`config.mk`:
```
export PLATFORM = ihp-sg13g2
export DESIGN_NAME = reg_bus_arbiter_flat
export DESIGN_NICKNAME = d
export VERILOG_FILES = /design/src/rtl/reg_bus_arbiter_if.sv /design/src/rtl/reg_bus_arbiter.sv /design/src/flat_wrapper.sv
export SDC_FILE = /design/constraint.sdc
export NUM_CORES = 1
export LEC_CHECK = 0
export CAP_MARGIN = 25
export CORE_MARGIN = 20
export CORE_UTILIZATION = 50
export DETAILED_ROUTE_END_ITERATION = 6
export DONT_BUFFER_PORTS = 1
export GPL_TIMING_DRIVEN = 0
export HOLD_SLACK_MARGIN = 0.15
export PLACE_DENSITY = 0.71
export SLEW_MARGIN = 20
export SYNTH_ARGS = -nofsm -noshare
export SYNTH_HDL_FRONTEND = slang
export SYNTH_SLANG_ARGS = --single-unit
```
`constraint.sdc`:
```
create_clock -name clk_25mhz -period 1.25 [get_ports clk_25mhz]
set_input_delay 0.0625 -clock clk_25mhz [delete_from_list [all_inputs] [get_ports clk_25mhz]]
set_output_delay 0.0625 -clock clk_25mhz [all_outputs]
set_load 0.02 [all_outputs]
```
`src/rtl/reg_bus_arbiter_if.sv`:
```
// Requester and register-target signals of the two-master register bus arbiter.
// master: the arbiter's view; slave: the view of the requesters and the target.
interface reg_bus_arbiter_if;
    logic        m0_req;
    logic        m0_we;
    logic [7:0]  m0_addr;
    logic [31:0] m0_wdata;
    logic        m0_ack;
    logic [31:0] m0_rdata;
    logic        m0_err;

    logic        m1_req;
    logic        m1_we;
    logic [7:0]  m1_addr;
    logic [31:0] m1_wdata;
    logic        m1_ack;
    logic [31:0] m1_rdata;
    logic        m1_err;

    logic [7:0]  reg_addr;
    logic [31:0] reg_wr_data;
    logic        reg_wr_en;
    logic        reg_rd_en;
    logic [31:0] reg_rd_data;
    logic        reg_rd_done;

    modport master (
        input  m0_req, m0_we, m0_addr, m0_wdata,
        output m0_ack, m0_rdata, m0_err,
        input  m1_req, m1_we, m1_addr, m1_wdata,
        output m1_ack, m1_rdata, m1_err,
        output reg_addr, reg_wr_data, reg_wr_en, reg_rd_en,
        input  reg_rd_data, reg_rd_done
    );

    modport slave (
        output m0_req, m0_we, m0_addr, m0_wdata,
        input  m0_ack, m0_rdata, m0_err,
        output m1_req, m1_we, m1_addr, m1_wdata,
        input  m1_ack, m1_rdata, m1_err,
        input  reg_addr, reg_wr_data, reg_wr_en, reg_rd_en,
        output reg_rd_data, reg_rd_done
    );
endinterface

```
`src/rtl/reg_bus_arbiter.sv`:
```
// Round-robin arbiter sharing one register target between two requesters,
// with a bounded wait for read completion and an error response on timeout.
module reg_bus_arbiter #(
    parameter int unsigned TIMEOUT_CYCLES = 255,
    parameter logic [31:0] ERR_DATA       = 32'hDEAD_BEEF
) (
    input  logic              clk_25mhz,
    input  logic              rst_i,
    reg_bus_arbiter_if.master bus,
    output logic              busy,
    output logic              grant_id
);
    typedef enum logic [1:0] {IDLE, ISSUE, WAIT, RESP} state_t;

    localparam logic [7:0] TIMEOUT_VAL = 8'(TIMEOUT_CYCLES);

    state_t      state_reg, state_next;
    logic        grant_reg, grant_next;
    logic        we_reg, we_next;
    logic [7:0]  addr_reg, addr_next;
    logic [31:0] wdata_reg, wdata_next;
    logic [7:0]  cnt_reg, cnt_next;
    logic        win;
    logic        cap_en;
    logic [31:0] cap_data;
    logic        cap_err;

    logic [1:0]        req_vec;
    logic [1:0]        we_vec;
    logic [1:0][7:0]   addr_vec;
    logic [1:0][31:0]  wdata_vec;
    logic [1:0][31:0]  rdata_vec;
    logic [1:0]        err_vec;
    logic [1:0]        ack_vec;

    assign req_vec   = {bus.m1_req, bus.m0_req};
    assign we_vec    = {bus.m1_we, bus.m0_we};
    assign addr_vec  = {bus.m1_addr, bus.m0_addr};
    assign wdata_vec = {bus.m1_wdata, bus.m0_wdata};

    always_comb begin
        state_next = state_reg;
        grant_next = grant_reg;
        we_next    = we_reg;
        addr_next  = addr_reg;
        wdata_next = wdata_reg;
        cnt_next   = cnt_reg;
        win        = grant_reg;
        cap_en     = 1'b0;
        cap_data   = '0;
        cap_err    = 1'b0;
        case (state_reg)
            IDLE: begin
                if (req_vec != 2'b00) begin
                    // On a tie the requester that did not own the last transaction wins.
                    win        = (req_vec == 2'b11) ? ~grant_reg : req_vec[1];
                    grant_next = win;
                    we_next    = we_vec[win];
                    addr_next  = addr_vec[win];
                    wdata_next = wdata_vec[win];
                    state_next = ISSUE;
                end
            end
            ISSUE: begin
                cnt_next = '0;
                if (we_reg) begin
                    cap_en     = 1'b1;
                    state_next = RESP;
                end else if (bus.reg_rd_done) begin
                    cap_en     = 1'b1;
                    cap_data   = bus.reg_rd_data;
                    state_next = RESP;
                end else begin
                    state_next = WAIT;
                end
            end
            WAIT: begin
                // Abort after TIMEOUT_CYCLES WAIT cycles; done in the last one still wins.
                cnt_next = cnt_reg + 8'd1;
                if (bus.reg_rd_done) begin
                    cap_en     = 1'b1;
                    cap_data   = bus.reg_rd_data;
                    state_next = RESP;
                end else if (cnt_next == TIMEOUT_VAL) begin
                    cap_en     = 1'b1;
                    cap_data   = ERR_DATA;
                    cap_err    = 1'b1;
                    state_next = RESP;
                end
            end
            RESP:    state_next = IDLE;
            default: state_next = IDLE;
        endcase
    end

    always_ff @(posedge clk_25mhz or negedge rst_i) begin
        if (!rst_i) begin
            state_reg <= IDLE;
            grant_reg <= 1'b1;
            we_reg    <= 1'b0;
            addr_reg  <= '0;
            wdata_reg <= '0;
            cnt_reg   <= '0;
        end else begin
            state_reg <= state_next;
            grant_reg <= grant_next;
            we_reg    <= we_next;
            addr_reg  <= addr_next;
            wdata_reg <= wdata_next;
            cnt_reg   <= cnt_next;
        end
    end

    // Per-requester response registers, updated only by that requester's completions.
    genvar gi;
    generate
        for (gi = 0; gi < 2; gi++) begin : g_resp
            localparam logic ID = 1'(gi);
            logic [31:0] rdata_reg;
            logic        err_reg;

            always_ff @(posedge clk_25mhz or negedge rst_i) begin
                if (!rst_i) begin
                    rdata_reg <= '0;
                    err_reg   <= 1'b0;
                end else if (cap_en && (grant_reg == ID)) begin
                    rdata_reg <= cap_data;
                    err_reg   <= cap_err;
                end
            end

            assign rdata_vec[gi] = rdata_reg;
            assign err_vec[gi]   = err_reg;
            assign ack_vec[gi]   = (state_reg == RESP) && (grant_reg == ID);
        end
    endgenerate

    assign bus.m0_ack      = ack_vec[0];
    assign bus.m1_ack      = ack_vec[1];
    assign bus.m0_rdata    = rdata_vec[0];
    assign bus.m1_rdata    = rdata_vec[1];
    assign bus.m0_err      = err_vec[0];
    assign bus.m1_err      = err_vec[1];
    assign bus.reg_addr    = addr_reg;
    assign bus.reg_wr_data = wdata_reg;
    assign bus.reg_wr_en   = (state_reg == ISSUE) && we_reg;
    assign bus.reg_rd_en   = (state_reg == ISSUE) && !we_reg;
    assign busy            = (state_reg != IDLE);
    assign grant_id        = grant_reg;
endmodule
```
`src/flat_wrapper.sv`:
```
// flat-port wrapper written by rule: the top's interface ports become plain ports
module reg_bus_arbiter_flat 
#(
    parameter int unsigned TIMEOUT_CYCLES = 255,
    parameter logic [31:0] ERR_DATA       = 32'hDEAD_BEEF
)
  (clk_25mhz, rst_i, busy, grant_id, bus_m0_req, bus_m0_we, bus_m0_addr, bus_m0_wdata, bus_m0_ack, bus_m0_rdata, bus_m0_err, bus_m1_req, bus_m1_we, bus_m1_addr, bus_m1_wdata, bus_m1_ack, bus_m1_rdata, bus_m1_err, bus_reg_addr, bus_reg_wr_data, bus_reg_wr_en, bus_reg_rd_en, bus_reg_rd_data, bus_reg_rd_done);
  reg_bus_arbiter_if bus_i ();
  input  logic clk_25mhz;
  input  logic rst_i;
  output logic busy;
  output logic grant_id;
  input wire logic [$bits(bus_i.m0_req)-1:0] bus_m0_req;
  input wire logic [$bits(bus_i.m0_we)-1:0] bus_m0_we;
  input wire logic [$bits(bus_i.m0_addr)-1:0] bus_m0_addr;
  input wire logic [$bits(bus_i.m0_wdata)-1:0] bus_m0_wdata;
  output wire logic [$bits(bus_i.m0_ack)-1:0] bus_m0_ack;
  output wire logic [$bits(bus_i.m0_rdata)-1:0] bus_m0_rdata;
  output wire logic [$bits(bus_i.m0_err)-1:0] bus_m0_err;
  input wire logic [$bits(bus_i.m1_req)-1:0] bus_m1_req;
  input wire logic [$bits(bus_i.m1_we)-1:0] bus_m1_we;
  input wire logic [$bits(bus_i.m1_addr)-1:0] bus_m1_addr;
  input wire logic [$bits(bus_i.m1_wdata)-1:0] bus_m1_wdata;
  output wire logic [$bits(bus_i.m1_ack)-1:0] bus_m1_ack;
  output wire logic [$bits(bus_i.m1_rdata)-1:0] bus_m1_rdata;
  output wire logic [$bits(bus_i.m1_err)-1:0] bus_m1_err;
  output wire logic [$bits(bus_i.reg_addr)-1:0] bus_reg_addr;
  output wire logic [$bits(bus_i.reg_wr_data)-1:0] bus_reg_wr_data;
  output wire logic [$bits(bus_i.reg_wr_en)-1:0] bus_reg_wr_en;
  output wire logic [$bits(bus_i.reg_rd_en)-1:0] bus_reg_rd_en;
  input wire logic [$bits(bus_i.reg_rd_data)-1:0] bus_reg_rd_data;
  input wire logic [$bits(bus_i.reg_rd_done)-1:0] bus_reg_rd_done;
  assign bus_i.m0_req = bus_m0_req;
  assign bus_i.m0_we = bus_m0_we;
  assign bus_i.m0_addr = bus_m0_addr;
  assign bus_i.m0_wdata = bus_m0_wdata;
  assign bus_m0_ack = bus_i.m0_ack;
  assign bus_m0_rdata = bus_i.m0_rdata;
  assign bus_m0_err = bus_i.m0_err;
  assign bus_i.m1_req = bus_m1_req;
  assign bus_i.m1_we = bus_m1_we;
  assign bus_i.m1_addr = bus_m1_addr;
  assign bus_i.m1_wdata = bus_m1_wdata;
  assign bus_m1_ack = bus_i.m1_ack;
  assign bus_m1_rdata = bus_i.m1_rdata;
  assign bus_m1_err = bus_i.m1_err;
  assign bus_reg_addr = bus_i.reg_addr;
  assign bus_reg_wr_data = bus_i.reg_wr_data;
  assign bus_reg_wr_en = bus_i.reg_wr_en;
  assign bus_reg_rd_en = bus_i.reg_rd_en;
  assign bus_i.reg_rd_data = bus_reg_rd_data;
  assign bus_i.reg_rd_done = bus_reg_rd_done;
  reg_bus_arbiter #(.TIMEOUT_CYCLES(TIMEOUT_CYCLES), .ERR_DATA(ERR_DATA)) u_core (.clk_25mhz(clk_25mhz), .rst_i(rst_i), .bus(bus_i), .busy(busy), .grant_id(grant_id));
endmodule
```
# Yosys cells after proc, flatten, opt, wreduce, memory -nomap -nowiden
# Index checks and enable logic that the tools add are counted.
[classes]
n_addsub = 1
reduce_logical = 13
n_mux = 26
n_eq_ne = 7
order_cmp = 1
bitwise_logic = 1
[ops]
columns = ["operator", "n"]
rows = [
  ["$mux 32", 6],
  ["$pmux 32 s2", 1],
  ["$mux 8", 2],
  ["$pmux 8 s2", 1],
  ["$mux 1", 10],
  ["$add 8x1->8 const B", 1],
  ["$eq 8x8->1 const B", 1],
  ["$mux 2", 4],
  ["$pmux 2 s4", 1],
  ["$eq 2x2->1 const B", 3],
  ["$logic_and 1x1->1", 6],
  ["$reduce_bool 2->1", 3],
  ["$reduce_and 2->1", 2],
  ["$ne 3x2->1 const B", 1],
  ["$eq 2x1->1 const B", 1],
  ["$logic_not 2->1", 1],
  ["$lt 1x2->1 const B", 1],
  ["$ne 2x1->1 const B", 1],
  ["$pmux 1 s2", 1],
  ["$logic_not 1->1", 1],
  ["$not 1->1", 1],
]
[word_totals]
out_inout_bits = 112
ff_bits = 118

# Longest topological paths before layout
# Gate-level depths: netlist (run 1).
[depth]
ltp_word = 6
ltp_mapped = 9

# Least setup slack after synthesis (run 1)
# No wires, ideal clock.
[synth_path]
path_type = "register to register"
start = "register u_core.cnt_reg[2]"
end = "register u_core.g_resp[0].rdata_reg[10] (netlist: u_core.bus.m0_rdata[10])"
arrival_ps = 1058
n_path_buf = 2
slack_ps = 70
stages_incl_launch_ff = 7
setup_time_ps = 122
cell_sequence = "dfrbpq_1 nand2_2 or4_1 a221oi_1 buf_8 buf_16 mux2_1"
[synth_via]
elab_chain_len = 6
word_cells_on_any_way = 9
classes_between = "add/sub: 1; eq/ne: 1; mux: 6; reduce/logical: 1"
[synth_lines]
columns = ["item", "line_no", "text"]
rows = [
  ["start: declaration", "reg_bus_arbiter.sv:22", "logic [7:0] cnt_reg, cnt_next;"],
  ["start signal: assignment", "reg_bus_arbiter.sv:110", "cnt_reg <= cnt_next;"],
  ["$add 8x1->8 *", "reg_bus_arbiter.sv:79", "cnt_next = cnt_reg + 8'd1;"],
  ["$eq 8x8->1 *", "reg_bus_arbiter.sv:84", "end else if (cnt_next == TIMEOUT_VAL) begin"],
  ["$mux 1", "reg_bus_arbiter.sv:84", ""],
  ["$mux 1", "reg_bus_arbiter.sv:80", "if (bus.reg_rd_done) begin"],
  ["$pmux 1 s2", "reg_bus_arbiter.sv:52", "case (state_reg)"],
  ["$logic_and 1x1->1", "reg_bus_arbiter.sv:126", "end else if (cap_en && (grant_reg == ID)) begin"],
  ["end signal: assignment", "reg_bus_arbiter.sv:127", "rdata_reg <= cap_data;"],
  ["end: declaration", "reg_bus_arbiter.sv:119", "logic [31:0] rdata_reg;"],
]
# Mark *: on every way between the ends. The rest lies on a longest branch, timed or not.
# A chain may end at the register's enable or synchronous reset.

# Final worst setup path (run 1)
[layout_path]
start = "register u_core.cnt_reg[3]"
end = "register u_core.g_resp[1].rdata_reg[18] (netlist: u_core.bus.m1_rdata[18])"
[layout_via]
elab_chain_len = 6
word_cells_on_any_way = 9
classes_between = "add/sub: 1; eq/ne: 1; mux: 6; reduce/logical: 1"
[layout_lines]
columns = ["item", "line_no"]
rows = [
  ["$add 8x1->8 *", "reg_bus_arbiter.sv:79"],
  ["$eq 8x8->1 *", "reg_bus_arbiter.sv:84"],
  ["$mux 1", "reg_bus_arbiter.sv:84"],
  ["$mux 1", "reg_bus_arbiter.sv:80"],
  ["$pmux 1 s2", "reg_bus_arbiter.sv:52"],
  ["$logic_and 1x1->1", "reg_bus_arbiter.sv:126"],
  ["end signal: assignment", "reg_bus_arbiter.sv:127"],
  ["end: declaration", "reg_bus_arbiter.sv:119"],
]
# Marks and branches as above.

==> results of run 1 <==
kinds of logic (layout without fill, tap and decap cells):
family | count (synthesis) | count (layout) | synth area share, %
DFF | 118 | 118 | 56.69
AOI/OAI and AO/OA | 124 | 124 | 11.28
and+or+nand+nor | 212 | 212 | 16.82
buffers and inverters | 48 | 290 | 6.495
muxes | 49 | 49 | 8.719
per-layer routing:
layer	part of all wire, %	vias up	track usage [%]
Metal4	7.5	4	1.228
Metal2	51	2567	30.46
Metal5	0.061	-	0
Metal3	41	304	16.90
Metal1	-	2438	-
path summary, 6_finish.rpt:
check	slack, ps	to	startpoint	depth (start not counted)
worst min-delay path	-190	u_core.bus.reg_wr_data[27]$_DFFE_PN0P_	rst_i	0
min in group clk_25mhz	230	u_core.bus.m0_rdata[14]$_DFFE_PN0P_	bus_reg_rd_data[14]	3
max in group asynchronous	1330	u_core.cnt_reg[0]$_DFFE_PN0P_	rst_i	0
worst max-delay path	-90	u_core.bus.m1_rdata[18]$_DFFE_PN0P_	u_core.cnt_reg[3]$_DFFE_PN0P_	7
worst min register to register	320	u_core.cnt_reg[1]$_DFFE_PN0P_	u_core.cnt_reg[1]$_DFFE_PN0P_	2
worst max register to register	-90	u_core.bus.m1_rdata[18]$_DFFE_PN0P_	u_core.cnt_reg[3]$_DFFE_PN0P_	7
timing repair:
action                                  4_1_cts  5_1_grt
setup buffers                                27       11
endpoints found under the setup margin      109      109
pin swaps                                     8       14
hold endpoints to repair                    225      118
resized for setup                            76       48
final cells by class:
cell class                 instances  area share (%)
sequential                       118           38.70
buffer                            40           4.944
timing repair buffer             184           20.05
clock buffer                      49           10.04
multi-input combinational        385           25.60
clock inverter                    10          0.3635
inverter                           7          0.2908
through the flow:
stage                     instance area (um^2)  hold slack (ps)  TNS (ps)  instances
after floorplan                          10200            159.5         0        551
after global placement                   10200            188.4     -2218        551
after detailed placement                 10410            191.5    -33100        580
after CTS                                14580           -140.7     -2338        782
after global routing                     14970           -177.5     -4960        793
final                                    14970           -185.5     -2683        793
cell usage in the layout, fill, tap and decap left out, types with 3 or more instances in the layout:
| master | instances |
|---|---|
| a21o_1 | 3 |
| a21oi_1 | 83 |
| and2_1 | 40 |
| buf_1 | 39 |
| buf_16 | 30 |
| buf_2 | 21 |
| buf_4 | 6 |
| buf_8 | 60 |
| dfrbpq_1 | 110 |
| dfrbpq_2 | 8 |
| dlygate4sd3_1 | 117 |
| inv_1 | 16 |
| mux2_1 | 49 |
| nand2_1 | 67 |
| nand2_2 | 8 |
| nand2b_1 | 23 |
| nand3_1 | 4 |
| nor2_1 | 48 |
| nor2_2 | 3 |
| nor3_1 | 6 |
| o21ai_1 | 32 |
critical path, delay by kind of cell (launching register included):
family          cells  cell delay, ps
compound gates      1             230
simple gates        2             300
flops               1             200
mux                 1             170
buf+inv             3             320
power groups by stage:
stage	clock network, W	registers, W	logic [W]
finish	0.00532	0.00893	0.00582
detailed placement	0	0.00890	0.00385
global route	0.00554	0.00904	0.00617
global placement	0	0.00890	0.00352
floorplan	0	0.00846	0.00306
CTS	0.00530	0.00890	0.00511
==> flow_metrics.tcl, run 1 <==
set metrics [dict create \
    n_antenna_cell 0 \
    switching_share_pct 27.40 \
    numCtsBuffers 49 \
    synth_top_cell_area_share_pct 56.69 \
    netlist_area_um2 10200 \
    fmax_mhz 744.7 \
    core_area_um2 19940 \
    critPathSlowestCell "or4_1" \
    setup_violations 60 \
    dr.first_iter.drc_count 519 \
    regArea_um2 5795 \
    cts_tree "done" \
    slew_violations 0 \
    power.density_nw_per_um2 1340 \
    hp-class "input port to async pin" \
    synthTopCellsByCount "118 x dfrbpq_1, 85 x a21oi_1, 74 x nand2_1, 51 x nor2_1, 49 x mux2_1" \
    finClkSkew_ps 13.34 \
    path_class "flop to flop" \
    wl_per_cell_um 39.23 \
    vias_per_cell 6.700 \
    status "complete, but fails checks" \
    grt_max_degree 119 \
    antenna_found_initial 0 \
    vdd_drop_max_uv 18260 \
    path_cells "nand2_2, or4_1, a221oi_1, buf_8, buf_16, buf_2, mux2_1" \
    wirelength_um 31110 \
    holdWs_ps -185.5 \
    synthFlopType "dfrbpq_1" \
    synth_cells 551 \
    dr.pass1.iters 4 \
    worstPathArrival_ps 1580 \
    rsz0062_at_grt "yes" \
    wl_metal4_um 2340 \
    synth_seq_cells 118 \
    avgSynthCellArea_um2 18.51 \
    crit_path_start_kind "flop" \
    clkPwrFrac_pct 26.5 \
    ios 231 \
    port_buffers 0 \
    nFillCells 697 \
    clock_sinks 118 \
    start_util_pct 51.14 \
    utilization_pct 75.10 \
    multiInputGateArea_um2 3834 \
    ctsHoldBuffers 117 \
    row_count 37 \
    grt_pass1_wl_um 43110 \
    wl_metal3_um 12850 \
    period_minus_slack_ps 1343 \
    insertion_delay_ps 360 \
    drc 0 \
    path_max_fanout 4 \
    fin_ws_ps -92.83 \
    grt.total_usage_pct 11.70 \
    p_comb_share_pct 29.0 \
    htreeDepth 5 \
    ant_nets 0 \
    cpPeakStageDelay_ps 240 \
    nWellTaps 0 \
    dp_hpwl_um 18100 \
    drv_cap 0 \
    finalHoldViolCount 118 \
    yosys.cell_count.top_type "dfrbpq_1" \
    dr_total_vias 5313 \
    gp_congestion 0.6201 \
    dieArea_um2 33420 \
    area_growth_pct 46.85 \
    drive_gt1_share_pct 18.16 \
    ys.warnings.count 1 \
    dp_slack_ps -385.3 \
    grt-ovfl-total 0 \
    synth_top_area_cell "dfrbpq_1" \
    clk_path_buf_depth 3 \
    ys_seq_area_share_pct 56.69 \
    crit_path_end_kind "flop" \
    die_h_um 182.8 \
    power.internal_w 0.01457 \
    syn-num-nets 670 \
    switching_power_w 0.005499 \
    fin_crit_sh_pct 107.4 \
    grt_pass1_vias 5274 \
    yosysUniqueCellTypes 27 \
    dieWidth_um 182.8 \
    tightest_slew_ps 231.4 \
    violations "hold timing, fanout limit, setup timing" \
    cts_root_buffer "buf_8" \
    nets 904 \
    fanout_violations 1 \
    clkTransAtPathRegs_ps 20 \
    synthTopCellsByArea "dfrbpq_1 57%, mux2_1 8.7%, a21oi_1 7.6%" \
    timing.slew.headroom_pct 90.77 \
    pwr-share-seq_pct 44.5 \
    cp.required_ps 1490 \
    wl_metal2_um 15900 \
    p_leak_nw 499.4 \
    power_w 0.02007 \
]
Power figures use the tool's default switching activity.
==> run 2, diff against run 1 <==
--- a/config.mk
+++ b/config.mk
@@ -6,6 +6,7 @@
 export NUM_CORES = 1
 export LEC_CHECK = 0
 export CAP_MARGIN = 25
+export CORE_ASPECT_RATIO = 1.4
 export CORE_MARGIN = 20
 export CORE_UTILIZATION = 50
 export DETAILED_ROUTE_END_ITERATION = 6
@@ -17,3 +18,4 @@
 export SYNTH_ARGS = -nofsm -noshare
 export SYNTH_HDL_FRONTEND = slang
 export SYNTH_SLANG_ARGS = --single-unit
+export TNS_END_PERCENT = 30
==> run 2 against run 1 <==
Compared with the run above:
- the run still ends with hold timing, fanout limit, setup timing unresolved
- register-to-register slack about the same
- sequential cell count unchanged
- cell count down 0.76%
- count of clock-buffer cells in the layout unchanged
- global-route usage up 0.13 points
==> flow_metrics.tcl, run 2 (synthesis results as in run 1) <==
set metrics [dict create \
    status "complete, but fails checks" \
    violations "hold timing, fanout limit, setup timing" \
    cts_root_buffer "buf_8" \
    dr_total_vias 5282 \
    nets 898 \
    row_count 43 \
    ant_nets 0 \
    fmax_mhz 748.1 \
    area_growth_pct 45.84 \
    die_h_um 209.0 \
    path_class "flop to flop" \
    numCtsBuffers 49 \
    dr.pass1.iters 4 \
    hp-class "input port to async pin" \
    grt.total_usage_pct 11.83 \
    wl_metal2_um 15440 \
    cpPeakStageDelay_ps 220 \
    dieWidth_um 160.7 \
    crit_path_start_kind "flop" \
    vias_per_cell 6.712 \
    drive_gt1_share_pct 18.68 \
    setup_violations 56 \
    cpMostUsedCell "buf_16" \
    fin_ws_ps -86.68 \
    fanout_violations 1 \
    final_common_cell "dlygate4sd3_1" \
    r2r_setup_slack_ps -90 \
    gp_congestion 0.6309 \
    power.density_nw_per_um2 1340 \
    wirelength_um 30760 \
    drv_cap 0 \
    grt_max_degree 119 \
    cts_tree "done" \
    wl_metal4_um 1654 \
    final_cell_mix "119 x dlygate4sd3_1, 112 x dfrbpq_1, 83 x a21oi_1" \
    finalHoldViolCount 118 \
    wl_per_cell_um 39.09 \
    drc 0 \
    holdWs_ps -184.6 \
    nWellTaps 0 \
    clkTransAtPathRegs_ps 20 \
    grt_pass1_wl_um 43960 \
    slew_violations 0 \
    path_cells "nand2_1, or4_1, a221oi_1, buf_8, buf_16, buf_16, mux2_1" \
    wl_metal3_um 13650 \
    fin_tns_setup_ps -3051 \
    worstPathArrival_ps 1570 \
    insertion_delay_ps 360 \
    htreeDepth 5 \
    p_leak_nw 484.2 \
    path_max_fanout 8 \
    dp_hpwl_um 18830 \
    n_antenna_cell 0 \
    finClkSkew_ps 12.26 \
    crit_path_end_kind "flop" \
    rsz0062_at_grt "yes" \
    clk_path_buf_depth 3 \
    grt-ovfl-total 0 \
    utilization_pct 75.94 \
    ios 231 \
    period_minus_slack_ps 1337 \
    tightest_slew_ps 224.3 \
    power_w 0.01993 \
    nFillCells 665 \
    core_area_um2 19580 \
    antenna_found_initial 0 \
    vdd_drop_max_uv 32980 \
    fin_crit_sh_pct 106.9 \
    dr.first_iter.drc_count 321 \
    timing.slew.headroom_pct 91.05 \
    dieArea_um2 33580 \
    critPathSlowestCell "or4_1" \
    grt_pass1_vias 5204 \
    cp.required_ps 1490 \
    start_util_pct 52.07 \
    port_buffers 0 \
    clock_sinks 118 \
]
## run 2: final timing paths
path	from	endpoint	cells past startpoint
min in group clk_25mhz	bus_reg_rd_done	u_core.state_reg[0]$_DFFE_PN0P_	5
hold / removal	rst_i	u_core.bus.reg_wr_data[31]$_DFFE_PN0P_	0
setup reg to reg	u_core.cnt_reg[1]$_DFFE_PN0P_	u_core.bus.m1_rdata[31]$_DFFE_PN0P_	7
hold reg to reg	u_core.cnt_reg[1]$_DFFE_PN0P_	u_core.cnt_reg[1]$_DFFE_PN0P_	2
setup / recovery	u_core.cnt_reg[1]$_DFFE_PN0P_	u_core.bus.m1_rdata[31]$_DFFE_PN0P_	7
max in group asynchronous	rst_i	u_core.bus.m0_rdata[17]$_DFFE_PN0P_	0
## run 2: area by class of cell
class / instances / area [um^2] / area share [%]
clock inverter: 10 / 54.43 / 0.3660
multi-input combinational: 385 / 3836 / 25.79
sequential: 118 / 5792 / 38.95
buffer: 40 / 711.2 / 4.783
inverter: 7 / 47.17 / 0.3172
timing repair buffer: 178 / 2927 / 19.68
clock buffer: 49 / 1504 / 10.11
## run 2: worst max-delay path, delay by kind of cell, from the launching register on
family	cells	cell delay, ps
buf+inv	3	300
mux	1	170
flops	1	210
simple gates	2	300
compound gates	1	220
## run 2: where the power goes
part | switching [W] | internal (W) | total (W)
clock | 0.00153 | 0.00381 | 0.00534
combinational | 0.00231 | 0.00337 | 0.00568
sequential | 0.00167 | 0.00725 | 0.00892
## run 2: timing repair
item                       in CTS  in global routing
gates resized for setup        78                 42
pin swaps                       7                 12
setup endpoints to repair     109                106
hold buffers                  117                  2
setup buffers                  16                  9
hold endpoints to repair      227                131
## run 2: per-layer routing
metal   share of wire [%]  vias to the layer above  GRT usage, %
Metal4                5.4                        2        0.4240
Metal2                 50                     2607         30.38
Metal5              0.046                        -             0
Metal3                 44                      255         17.93
Metal1                  -                     2418             -
## run 2: metrics by stage
step / worst slack [ps] / cells / hold slack (ps) / instance area, um^2
floorplan: 70.20 / 551 / 159.5 / 10200
global placement: -26.57 / 551 / 186.9 / 10200
detailed placement: -443.9 / 583 / 191.5 / 10430
CTS: -66.07 / 775 / -160.0 / 14520
global route: -131.4 / 787 / -177.8 / 14870
finish: -86.68 / 787 / -184.6 / 14870
==> run 3, diff against run 2 <==
--- a/config.mk
+++ b/config.mk
@@ -5,6 +5,7 @@
 export SDC_FILE = /design/constraint.sdc
 export NUM_CORES = 1
 export LEC_CHECK = 0
+export ABC_AREA = 1
 export CAP_MARGIN = 25
 export CORE_ASPECT_RATIO = 1.4
 export CORE_MARGIN = 20
@@ -13,7 +14,7 @@
 export DONT_BUFFER_PORTS = 1
 export GPL_TIMING_DRIVEN = 0
 export HOLD_SLACK_MARGIN = 0.15
-export PLACE_DENSITY = 0.71
+export PLACE_DENSITY = 0.7
 export SLEW_MARGIN = 20
 export SYNTH_ARGS = -nofsm -noshare
 export SYNTH_HDL_FRONTEND = slang
==> run 3 against run 2 <==
Compared with the run above:
- the run still ends with hold timing, fanout limit, setup timing unresolved
- die area is 5.9% higher
- critical path type unchanged
- final area grew 12%
- sequential cell count stayed put
- routed wire length increased by 10%
- largest cell class unchanged
- clock power barely moved
==> flow_metrics.tcl, run 3 <==
set metrics [dict create \
    timing.slew.headroom_pct 83.72 \
    p_leak_nw 504.2 \
    wl_metal2_um 17150 \
    area_growth_pct 51.41 \
    power.density_nw_per_um2 1227 \
    final_cell_mix "130 x nand2_2, 119 x dlygate4sd3_1, 109 x dfrbpq_1" \
    wirelength_um 33900 \
    grt_pass1_vias 6069 \
    synth_cells 661 \
    port_buffers 0 \
    dr_total_vias 6224 \
    yosysUniqueCellTypes 23 \
    dr.first_iter.drc_count 497 \
    status "complete, but fails checks" \
    clkTransAtPathRegs_ps 20 \
    ys.warnings.count 1 \
    synth_top_cell_area_share_pct 52.70 \
    syn-num-nets 780 \
    row_count 45 \
    finalHoldViolCount 120 \
    cts_root_buffer "buf_8" \
    drv_cap 0 \
    crit_path_end_kind "flop" \
    nets 1067 \
    synthFlopType "dfrbpq_1" \
    ios 231 \
    period_minus_slack_ps 1405 \
    slew_violations 0 \
    path_class "flop to flop" \
    fin_crit_sh_pct 112.4 \
    numCtsBuffers 49 \
    cpMostUsedCell "nand2_2" \
    rsz0062_at_grt "yes" \
    tightest_slew_ps 408.2 \
    synth_top_area_cell "dfrbpq_1" \
    synthTopCellsByCount "126 x nand2_2, 118 x dfrbpq_1, 89 x o21ai_1, 72 x nand2_1, 57 x nand3_1" \
    insertion_delay_ps 370 \
    avgSynthCellArea_um2 16.60 \
    r2r-start "u_core.cnt_reg[5]$_DFFE_PN0P_" \
    grt_pass1_wl_um 47480 \
    clock_sinks 118 \
    wl_metal3_um 14160 \
    finClkSkew_ps 6.571 \
    gp_congestion 0.6266 \
    fin_ws_ps -155.0 \
    cp-startpoint "u_core.cnt_reg[5]$_DFFE_PN0P_" \
    wl_per_cell_um 35.46 \
    core_area_um2 21230 \
    path_cells "nand2_2, inv_2, nand2b_1, nor2_2, nand3_1, buf_1, nand2_2, buf_8, nand3_1, buf_8, buf_16, buf_16, nand2_2, nand2_2" \
    dp_slack_ps -621.2 \
    synthTopCellsByArea "dfrbpq_1 53%, nand2_2 13%, o21ai_1 7.4%" \
    cts_tree "done" \
    crit_path_start_kind "flop" \
    netlist_area_um2 10970 \
    die_h_um 215.3 \
    dp_cells 702 \
    cp.required_ps 1490 \
    setup_violations 89 \
    drive_gt1_share_pct 30.96 \
    htreeDepth 5 \
    grt_max_degree 119 \
    violations "hold timing, fanout limit, setup timing" \
    yosys.cell_count.top_type "nand2_2" \
    n_antenna_cell 0 \
    critPathSlowestCell "dfrbpq_2" \
    fanout_violations 1 \
    vias_per_cell 6.510 \
    drc 0 \
    hp-class "input port to async pin" \
    clk_path_buf_depth 3 \
    cpPeakStageDelay_ps 190 \
    grt.total_usage_pct 12.18 \
    wl_metal4_um 2582 \
    dieArea_um2 35560 \
    dieWidth_um 165.2 \
    dr.pass1.iters 5 \
    fmax_mhz 711.7 \
    path_max_fanout 8 \
    ys_seq_area_share_pct 52.70 \
    vdd_drop_max_uv 42310 \
    route.top_layer_used "Metal5" \
    nWellTaps 0 \
    dp_hpwl_um 20280 \
    final_common_cell "nand2_2" \
    synth_seq_cells 118 \
    grt-ovfl-total 0 \
    worstPathArrival_ps 1650 \
    ant_nets 0 \
    final_cells 956 \
    start_util_pct 51.68 \
    holdWs_ps -191.3 \
    antenna_found_initial 0 \
]
run 3: cell types whose count changed after synthesis, moves of 4 or more:
| cell | before | now |
|---|---|---|
| a21oi_1 | 85 | 7 |
| and2_1 | 41 | 0 |
| buf_1 | 12 | 26 |
| buf_2 | 18 | 10 |
| inv_1 | 6 | 14 |
| mux2_1 | 49 | 0 |
| nand2_2 | 1 | 126 |
| nand2b_1 | 24 | 43 |
| nand3_1 | 4 | 57 |
| nand4_1 | 2 | 19 |
| nor2_1 | 51 | 46 |
| nor2b_1 | 1 | 9 |
| nor3_1 | 8 | 4 |
| o21ai_1 | 32 | 89 |
run 3: layout make-up:
cell class | count | area [um^2]
plain buffers | 46 | 938.0
flip-flops and latches | 118 | 5797
clock buffers | 49 | 1504
fillers | 720 | 4619
multi-input cells | 478 | 4458
clock inverters | 10 | 54.43
repair buffers | 239 | 3739
inverters | 16 | 117.9
run 3: repair_timing:
| action | in CTS | in global routing |
|---|---|---|
| hold buffers | 118 | 1 |
| pin swaps | 31 | 40 |
| endpoints found under the hold margin | 226 | 131 |
| setup endpoints to repair | 111 | 114 |
| resized for setup | 129 | 67 |
| setup buffers | 58 | 25 |
run 3: path summary, 6_finish.rpt:
path	endpoint	depth (start not counted)	slack (ps)
setup / recovery	u_core.bus.m1_rdata[5]$_DFFE_PN0P_	14	-160
max in group asynchronous	u_core.cnt_reg[0]$_DFFE_PN0P_	0	1270
hold reg to reg	u_core.cnt_reg[7]$_DFFE_PN0P_	1	300
hold / removal	u_core.bus.reg_wr_data[28]$_DFFE_PN0P_	0	-190
min in group clk_25mhz	u_core.bus.m1_err$_DFFE_PN0P_	4	-40
setup reg to reg	u_core.bus.m1_rdata[5]$_DFFE_PN0P_	14	-160
run 3: critical path, delay by kind of cell (launching register included):
family	cells	cell delay, ps
buf+inv	6	510
flops	1	190
simple gates	8	590
run 3: report_power, final:
group          total (W)  internal (W)  switching, W
Combinational    0.00695       0.00391       0.00304
Clock            0.00535       0.00381       0.00154
Sequential       0.00808       0.00679       0.00129
Total             0.0204        0.0145       0.00587
run 3: routing by layer:
metal   vias to the layer above  global-route usage [%]
Metal4                        2                   1.642
Metal2                     2999                   30.99
Metal1                     2855                       -
Metal5                        -                       0
Metal3                      368                   17.69
run 3: kinds of logic after synthesis:
logic type,Yosys count,share of synthesized area [%]
AOI/OAI and AO/OA,99,8.320
buffers and inverters,65,7.112
and+or+nand+nor,379,31.87
DFF,118,52.70
run 3: stage by stage:
stage	setup TNS [ps]	hold WS [ps]	area (um^2)	utilization (%)	total power, W
after detailed placement	-46760	210.4	11270	53.08	0.01201
after global routing	-14980	-178.5	16610	78.24	0.02108
after floorplan	0	159.5	10970	-	0.01066
final	-9252	-191.3	16610	78.24	0.02038
after CTS	-7200	-166.6	16020	75.48	0.01942
after global placement	-13440	204.7	10970	51.68	0.01158
